**src/rtl/regfile_pkg.sv**
```systemverilog
// ============================================================================
// Module      : regfile_pkg
// Description : Shared widths and types for the register-file write path.
// Revision    : 1.0 - initial release
// ============================================================================
`default_nettype none

package regfile_pkg;

  // Width of one register-file word
  localparam int DATA_W   = 64;
  // Register address width; the file holds 2**ADDR_W entries
  localparam int ADDR_W   = 5;
  // Hardwired-zero register; writes to it are accepted but dropped
  localparam int ZERO_REG = 31;
  // Number of architectural registers (one word-select line each)
  localparam int NUM_REGS = 2 ** ADDR_W;

  // One pending register-file write
  typedef struct packed {
    logic [ADDR_W-1:0] addr;
    logic [DATA_W-1:0] data;
  } wr_req_t;

endpackage : regfile_pkg

`default_nettype wire

```
**src/rtl/regfile_wr_arbiter_dec.sv**
```systemverilog
// ============================================================================
// Module      : dec_stage / dec_5to32
// Description : Enabled one-hot decoders. dec_5to32 is a two-level tree: a
//               2-to-4 stage on the upper address bits enables one of four
//               3-to-8 banks, matching the register-file word-line decoders.
// Revision    : 1.0 - initial release
// ============================================================================
`default_nettype none

module dec_stage #(
  parameter int N = 2
) (
  input  logic [N-1:0]      addr_i,
  input  logic              en_i,
  output logic [2**N-1:0]   sel_o
);

  // Single enabled one-hot decode of addr_i
  always_comb begin
    sel_o = '0;
    if (en_i) begin
      sel_o[addr_i] = 1'b1;
    end
  end

endmodule : dec_stage

module dec_5to32 (
  input  logic [4:0]  addr_i,
  input  logic        en_i,
  output logic [31:0] sel_o
);

  // One enable per bank of eight word lines
  logic [3:0] bank_en;

  // Upper two bits pick the bank; gated by the overall enable
  dec_stage #(
    .N (2)
  ) u_bank_dec (
    .addr_i (addr_i[4:3]),
    .en_i   (en_i),
    .sel_o  (bank_en)
  );

  // Lower three bits pick the word inside the enabled bank
  for (genvar b = 0; b < 4; b++) begin : g_bank
    dec_stage #(
      .N (3)
    ) u_word_dec (
      .addr_i (addr_i[2:0]),
      .en_i   (bank_en[b]),
      .sel_o  (sel_o[b*8 +: 8])
    );
  end

endmodule : dec_5to32

`default_nettype wire

```
**src/rtl/regfile_wr_arbiter.sv**
```systemverilog
// ============================================================================
// Module      : regfile_wr_arbiter
// Description : Round-robin arbiter sharing the register-file write port
//               between execute writeback (req0) and load writeback (req1).
//               The winning write is registered one cycle and decoded onto
//               one-hot word selects; writes to the zero register are
//               acknowledged but never issued. Contested cycles are counted.
// Revision    : 1.0 - initial release
// ============================================================================
`default_nettype none

module regfile_wr_arbiter
  import regfile_pkg::*;
#(
  parameter int DATA_W   = regfile_pkg::DATA_W,
  parameter int ADDR_W   = regfile_pkg::ADDR_W,
  parameter int ZERO_REG = regfile_pkg::ZERO_REG
) (
  input  logic                 clk,
  input  logic                 reset,

  input  logic                 req0_valid,
  input  logic [ADDR_W-1:0]    req0_addr,
  input  logic [DATA_W-1:0]    req0_data,
  output logic                 req0_ready,

  input  logic                 req1_valid,
  input  logic [ADDR_W-1:0]    req1_addr,
  input  logic [DATA_W-1:0]    req1_data,
  output logic                 req1_ready,

  output logic                 wr_en,
  output logic [ADDR_W-1:0]    wr_addr,
  output logic [DATA_W-1:0]    wr_data,
  output logic [2**ADDR_W-1:0] wr_sel,
  output logic [15:0]          stall_cnt
);

  localparam logic [ADDR_W-1:0] ZERO_ADDR = ADDR_W'(ZERO_REG);
  localparam logic [15:0]       STALL_MAX = 16'hFFFF;

  // Round-robin pointer: 0 favours req0, 1 favours req1
  logic prio_q;
  logic prio_d;

  // Registered write stage
  logic              wr_en_q;
  logic              wr_en_d;
  logic [ADDR_W-1:0] wr_addr_q;
  logic [ADDR_W-1:0] wr_addr_d;
  logic [DATA_W-1:0] wr_data_q;
  logic [DATA_W-1:0] wr_data_d;

  // Contested-cycle counter
  logic [15:0] stall_q;
  logic [15:0] stall_d;

  // Arbitration results for the current cycle
  logic              gnt0;
  logic              gnt1;
  logic              contested;
  logic [ADDR_W-1:0] gnt_addr;
  logic [DATA_W-1:0] gnt_data;

  // Grant decision; readies are forced low while reset is held so nothing
  // can be acknowledged that the write stage would then throw away
  always_comb begin
    contested = req0_valid & req1_valid;
    gnt0      = ~reset & req0_valid & (~req1_valid | ~prio_q);
    gnt1      = ~reset & req1_valid & (~req0_valid |  prio_q);
  end

  assign req0_ready = gnt0;
  assign req1_ready = gnt1;

  // Select the winning request's payload (don't-care when nobody wins)
  always_comb begin
    gnt_addr = req0_addr;
    gnt_data = req0_data;
    if (gnt1) begin
      gnt_addr = req1_addr;
      gnt_data = req1_data;
    end
  end

  // Next-state for priority, write stage and stall counter
  always_comb begin
    prio_d    = prio_q;
    wr_en_d   = 1'b0;
    wr_addr_d = wr_addr_q;
    wr_data_d = wr_data_q;
    stall_d   = stall_q;

    // Every grant, contested or not, hands priority to the other side
    if (gnt0) begin
      prio_d = 1'b1;
    end else if (gnt1) begin
      prio_d = 1'b0;
    end

    // Capture the transfer; a zero-register target still releases the
    // requester but leaves this write slot empty
    if (gnt0 | gnt1) begin
      wr_addr_d = gnt_addr;
      wr_data_d = gnt_data;
      wr_en_d   = (gnt_addr != ZERO_ADDR);
    end

    // Count contested cycles, sticking at the maximum
    if (contested && (stall_q != STALL_MAX)) begin
      stall_d = stall_q + 16'd1;
    end
  end

  // State registers; reset clears any in-flight write at once
  always_ff @(posedge clk or posedge reset) begin
    if (reset) begin
      prio_q    <= 1'b0;
      wr_en_q   <= 1'b0;
      wr_addr_q <= '0;
      wr_data_q <= '0;
      stall_q   <= '0;
    end else begin
      prio_q    <= prio_d;
      wr_en_q   <= wr_en_d;
      wr_addr_q <= wr_addr_d;
      wr_data_q <= wr_data_d;
      stall_q   <= stall_d;
    end
  end

  assign wr_en     = wr_en_q;
  assign wr_addr   = wr_addr_q;
  assign wr_data   = wr_data_q;
  assign stall_cnt = stall_q;

  // Word-select decode gated by the write enable
  if (ADDR_W == 5) begin : g_dec_tree
    dec_5to32 u_dec (
      .addr_i (wr_addr_q),
      .en_i   (wr_en_q),
      .sel_o  (wr_sel)
    );
  end else begin : g_dec_flat
    dec_stage #(
      .N (ADDR_W)
    ) u_dec (
      .addr_i (wr_addr_q),
      .en_i   (wr_en_q),
      .sel_o  (wr_sel)
    );
  end

endmodule : regfile_wr_arbiter

`default_nettype wire

```
**config.mk**
```make
export PLATFORM = ihp-sg13g2
export DESIGN_NAME = regfile_wr_arbiter
export DESIGN_NICKNAME = d
export VERILOG_FILES = /design/src/rtl/regfile_pkg.sv /design/src/rtl/regfile_wr_arbiter_dec.sv /design/src/rtl/regfile_wr_arbiter.sv
export SDC_FILE = /design/constraint.sdc
export NUM_CORES = 1
export LEC_CHECK = 0
export BUFFER_PORTS_ARGS = -buffer_cell sg13g2_buf_1
export CORE_MARGIN = 20
export CORE_UTILIZATION = 44
export CTS_BUF_LIST = sg13g2_buf_8
export DETAILED_ROUTE_END_ITERATION = 8
export PLACE_DENSITY_LB_ADDON = 0.08
export SYNTH_ARGS = -nofsm -noshare
export SYNTH_HDL_FRONTEND = slang
export SYNTH_SLANG_ARGS = --single-unit
```
**constraint.sdc**
```tcl
create_clock -name clk -period 2.3 [get_ports clk]
set_clock_uncertainty 0.2 [all_clocks]
set_input_delay 0.23 -clock clk [delete_from_list [all_inputs] [get_ports clk]]
set_output_delay 0.23 -clock clk [all_outputs]
set_load 0.1 [all_outputs]
```
==> key figures, run 1 <==
Status
  – Outcome: finished with violations
  – Failing checks: fanout limit

Logic synthesis
  – Post-Synthesis Cell Area: 8300 um2
  – Ys Warns: 1
  – Cells after Synth: 374
  – Cell variety after synth: 27
  – Seq cells post-synth: 87
  – Syn_nets: 516
  – Sequential cell area fraction in the yosys report: 51.4%
  – Syn avg cell area: 22.2 um2

Setup path
  – WS Path Type: reg2out
  – CP peak stage delay: 0.33 ns
  – Largest delay share family, worst path: buffers and inverters
  – Buffer and inverter count on the worst path: 4
  – Crit-path max FO: 8
  – Critical Path AT: 1.40 ns
  – Most used cell, CP: buf_2
  – CP max-delay cell: a21oi_1
  – CP cell instances: inv_1, a21oi_1, buf_2, buf_2, buf_4
  – Startpoint Class: flop
  – Critical path required time: 1.87 ns
  – CP endpoint kind: primary output

Global route
  – Largest net degree at the start of global routing: 17
  – Overflow after GRT: 0
  – First-pass GRT wire length: 29900 um
  – Vias in the first global route: 4020
  – Antenna violations before repair: 0
  – Gr usage total: 8.67%

Die
  – N_taps: 0
  – Initial Util: 45.8%
  – Core area: 18100 um2
  – Ports: 262
  – Chip Width: 177 um
  – Number of placement rows: 35
  – Die H: 177 um
  – Full die area: 31400 um2

Pwr
  – Worst vdd ir: 0.00405 V
  – Pwr per Cell Area: 458 nW/um2
  – Leak pwr: 531 nW

Clocking
  – CTS sink cnt: 87
  – Num CTS Buffers: 17
  – H-tree Lvls: 4
  – Clk root buf: buf_8
  – # Post-CTS Setup Buffers: 0
  – Hold_buf cts: 0
  – CTS tree: built
  – Clock Latency Late Sink: 0.23 ns
  – Longest Clk Path Bufs: 2
  – Clock-pin slew on the worst setup and hold paths: 0.03 ns
  – CTS-repair resized insts: 0

Routing
  – Uppermost routed layer: Metal4
  – Metal3 WL: 9240 um
  – Routed WL: 20600 um
  – Via count: 3614
  – Metal2 WL: 11200 um
  – Routed WL per cell: 30.6 um
  – Post-DRT Antenna Nets: 0
  – Starting DRT DRC Count: 131
  – DRT Pass-1 Iters: 4
  – Metal4 routed WL: 112 um
  – Remaining DRCs: 0
  – Via density: 5.37

Run
  – Max-cap viol count: 0

STA
  – Worst relative slew slack: 79.3%
  – # setup viols final: 0
  – RSZ-0062 raised after global routing: false
  – Worst Tran Pin Value: 0.518 ns
  – Total Negative Setup Slacks: 0 ns
  – Period utilization: 79.7%
  – Pins over their fanout limit: 1
  – Final worst slack: 0.467 ns
  – Final Max Slew Viols: 0
  – Minimum clock period: 1.83 ns
  – Final hold violation count: 0
  – Fmax: 546 MHz

Cells and area
  – Fin area: 10600 um2
  – Area growth, synth to finish: 28.1%
  – Commonest non-fill, non-tap cell in the layout: buf_1
  – Share of layout cells above drive strength 1: 6.24%
  – Final nets: 808
  – Commonest cells after routing, fill and taps aside: 287 x buf_1, 143 x mux2_1, 87 x dfrbpq_1
  – Ant diodes: 0

Place
  – Post-detail-place hpwl: 17400 um
  – Port Buffers: 261
  – Pre-CTS setup slack: 0.423 ns
  – GPL Wtd Cong: 0.616
  – Placed standard-cell area: 10200 um2

Worst hold path
  – HP Class: in2reg
-- report_power, final --
part           internal, mW  switching, mW  total, mW
logic                 0.342           1.14       1.48
registers              2.33          0.105       2.43
clock network         0.550          0.397      0.947
total                  3.22           1.64       4.86
-- worst min-delay path: cells and delay by family --
family,cells,cell delay [ns]
simple gates,2,0.14
buf+inv,1,0.07
-- cell type report --
type	instances	area (um2)
Inverter	5	29.0
Multi-Input combinational cell	255	3650
Timing Repair Buffer	300	2240
Sequential cell	87	4260
Clock buffer	17	401
Clock inverter	9	49.0
Fill cell	958	7470
-- kinds of logic after synthesis --
group,synth area share [%]
buffers and inverters,4.64
XOR/XNOR,0.350
flip-flops,51.4
AO/OA/AOI/OAI,2.34
AND/OR/NAND/NOR,10.0
multiplexers,31.3
-- registers in the layout (all words and copies together), names as in the netlist --
| signal | flops |
|---|---|
| wr_data | 64 |
| wr_en | 1 |
| stall_cnt | 16 |
| prio_q | 1 |
| wr_addr | 5 |
-- synthesized netlist by cell type --
cell type  count  share of area (%)
nor4_2         1               0.26
buf_1         11               0.96
nand4_1        5               0.66
nor2b_1        3               0.33
buf_2          5               0.55
nand2_1       12                1.0
nand3_1        4               0.44
and4_1         3               0.52
nor2_2         2               0.26
dfrbpq_1      87                 51
and2_1         4               0.44
nand3b_1       2               0.31
a21oi_1        6               0.66
buf_8          8                2.3
a21o_1         1               0.15
and3_1         6               0.92
mux2_1       143                 31
o21ai_1        6               0.66
nor3_1         2               0.22
inv_1          5               0.33
nor3_2         2               0.39
nand2b_1       7               0.77
or2_2          1               0.13
nor2_1        38                3.3
a21oi_2        5               0.87
buf_4          3               0.52
xor2_1         2               0.35
-- path summary, 6_finish.rpt --
check / startpoint / to / slack (ns) / cells past startpoint
max: prio_q / req1_ready / 0.47 / 5
min reg2reg: stall_cnt[13] / stall_cnt[13] / 0.09 / 1
max reg2reg: prio_q / wr_data[31] / 0.67 / 6
max in group asynchronous: reset / wr_data[20] / 0.87 / 6
min in group asynchronous: reset / stall_cnt[0] / 0.22 / 3
min: req1_addr[3] / wr_en / 0.05 / 3
-- routing by layer --
layer	vias up	global-route usage, %
Metal4	0	0
Metal1	1970	-
Metal5	-	0
Metal2	1630	21.7
Metal3	14	13.8
-- metrics by stage --
step | cells | hold slack (ns) | power (mW) | utilization (%)
floorplan | 374 | 0.0828 | 3.66 | -
global placement | 647 | 0.0842 | 3.93 | 56.2
detailed placement | 647 | 0.0860 | 3.94 | 56.2
CTS | 673 | 0.0393 | 4.90 | 58.7
global route | 673 | 0.0521 | 5.02 | 58.7
finish | 673 | 0.0545 | 4.86 | 58.7
No activity file was read; power rests on OpenSTA's default activity.
==> run 2, diff against run 1 <==
--- a/config.mk
+++ b/config.mk
@@ -7,7 +7,7 @@
 export LEC_CHECK = 0
 export BUFFER_PORTS_ARGS = -buffer_cell sg13g2_buf_1
 export CORE_MARGIN = 20
-export CORE_UTILIZATION = 44
+export CORE_UTILIZATION = 48
 export CTS_BUF_LIST = sg13g2_buf_8
 export DETAILED_ROUTE_END_ITERATION = 8
 export PLACE_DENSITY_LB_ADDON = 0.08
==> constraint.sdc (replaced) <==
create_clock -name clk -period 1.8 [get_ports clk]
set_clock_uncertainty 0.2 [all_clocks]
set_input_delay 0.18 -clock clk [delete_from_list [all_inputs] [get_ports clk]]
set_output_delay 0.18 -clock clk [all_outputs]
set_load 0.1 [all_outputs]
==> key figures, run 2 (synthesized netlist as in run 1, its figures left out) <==
STA
  – Period utilization: 92.1%
  – RSZ-0062 raised after global routing: false
  – Pins over their fanout limit: 1 (unchanged)
  – Worst Tran Pin Value: 0.457 ns (-0.0612 ns)
  – Worst relative slew slack: 81.8% (+2.4 points)
  – Worst hold slack: 0.0244 ns (-0.0301 ns)
  – Final worst slack: 0.142 ns (-0.325 ns)
  – Minimum clock period: 1.66 ns
  – Fmax: 603 MHz
  – Final Max Slew Viols: 0 (unchanged)
  – Final hold violation count: 0 (unchanged)
  – # setup viols final: 0 (unchanged)

Die
  – Number of placement rows: 34 (-2.9%)
  – N_taps: 0 (unchanged)
  – Core area: 16800 um2 (-6.9%)
  – Die H: 171 um (-3.3%)
  – Chip Width: 171 um (-3.3%)
  – Initial Util: 49.3% (+3.4 points)
  – Ports: 262 (unchanged)
  – Full die area: 29400 um2 (-6.5%)

Clocking
  – H-tree Lvls: 4 (unchanged)
  – Clk root buf: buf_8
  – CTS-repair resized insts: 0 (unchanged)
  – CTS tree: built
  – Clock Latency Late Sink: 0.23 ns (about the same)
  – Clock-pin slew on the worst setup and hold paths: 0.03 ns (about the same)
  – Longest Clk Path Bufs: 2 (unchanged)
  – Num CTS Buffers: 17 (unchanged)
  – CTS sink cnt: 87 (unchanged)

Setup path
  – FF-to-FF path depth: 6 (unchanged)
  – Crit-path max FO: 8 (unchanged)
  – Critical Path AT: 1.28 ns (-0.12 ns)
  – WS Path Type: reg2out
  – Startpoint Class: flop
  – CP endpoint kind: primary output
  – Critical path required time: 1.42 ns (-0.45 ns)

Status
  – Outcome: finished with violations
  – Failing checks: fanout limit

Global route
  – Gr usage total: 9.17% (+0.50 points)
  – Vias in the first global route: 4094 (+1.8%)
  – Largest net degree at the start of global routing: 17 (unchanged)
  – First-pass GRT wire length: 29800 um (-0.24%)
  – Antenna violations before repair: 0 (unchanged)
  – Overflow after GRT: 0 (unchanged)

Routing
  – Via count: 3729 (+3.2%)
  – Starting DRT DRC Count: 109 (-17%)
  – Via density: 5.41 (+0.79%)
  – Post-DRT Antenna Nets: 0 (unchanged)
  – Routed WL: 20400 um (-0.68%)
  – DRT Pass-1 Iters: 4 (unchanged)
  – Remaining DRCs: 0 (unchanged)
  – Routed WL per cell: 29.6 um (-3.0%)

Cells and area
  – Max FFs per register: 64 (unchanged)
  – Fillcell total: 845 (-12%)
  – Area growth, synth to finish: 30.7%
  – Final nets: 824 (+2.0%)
  – Commonest cells after routing, fill and taps aside: 281 x buf_1, 143 x mux2_1, 87 x dfrbpq_1
  – Share of layout cells above drive strength 1: 10.9% (+4.6 points)
  – Layout Cells excl Fill: 689 (+2.4%)
  – Ant diodes: 0 (unchanged)
  – Commonest non-fill, non-tap cell in the layout: buf_1

Pwr
  – Pwr per Cell Area: 573 nW/um2 (+25%)
  – Worst vdd ir: 0.00690 V (+70%)
  – Design Power: 6.21 mW (+28%)
  – Leak pwr: 445 nW (-16%)

Place
  – GPL Wtd Cong: 0.588 (-4.5%)
  – Post-detail-place hpwl: 17400 um (about the same)
  – Pre-CTS setup slack: 0.215 ns (-0.208 ns)
  – Port Buffers: 261 (unchanged)
  – Post-placement cell count: 662 (+2.3%)

Worst hold path
  – Worst hold path cell count: 3 (unchanged)
  – HP Class: in2reg

Run
  – Max-cap viol count: 0 (unchanged)
run 2: layout make-up:
class | instances | area (um2) | area share [%]
repair buffers | 316 | 2400 | 22.2
flip-flops and latches | 87 | 4260 | 39.3
clock buffers | 17 | 401 | 3.70
clock inverters | 9 | 49.0 | 0.452
inverters | 5 | 29.0 | 0.268
multi-input cells | 255 | 3690 | 34.1
run 2: worst paths after layout:
path,slack [ns],startpoint,endpoint
max reg2reg,0.37,prio_q,wr_data[8]
min reg2reg,0.11,stall_cnt[12],stall_cnt[12]
max in group asynchronous,0.61,reset,wr_data[39]
min in group asynchronous,0.14,reset,wr_data[21]
max,0.14,wr_addr[1],wr_sel[29]
min,0.02,req0_valid,prio_q
run 2: power by group:
group | switching (mW) | internal (mW)
Clock | 0.494 | 0.702
Sequential | 0.126 | 2.98
Combinational | 1.46 | 0.447
Total | 2.08 | 4.13
run 2: per-stage QoR:
step                area (um2)  utilization (%)  TNS (ns)
floorplan                 8340                -     -1.81
global placement         10400             61.6         0
detailed placement       10400             61.6         0
CTS                      10800             64.4         0
global route             10800             64.4         0
finish                   10800             64.4         0
run 2: layer usage:
metal	global-route usage (%)	up-vias	part of all wire (%)	wire length [um]
Metal5	0	-	0	0
Metal4	0	0	1.0	204
Metal3	14.2	39	44	9090
Metal2	23.5	1682	55	11100
Metal1	-	2008	-	-
run 2: timing repair:
item / CTS / global route
setup buffers: 0 / 0
hold endpoints to repair: 1 / 0
hold buffers: 1 / 0
run 2: worst max-delay path, cell delays in order, from the launching register on:
cell	delay, ns
dfrbpq_1	0.17
buf_1	0.12
nor2b_1	0.11
nand2_1	0.18
nor2_2	0.09
buf_1	0.37
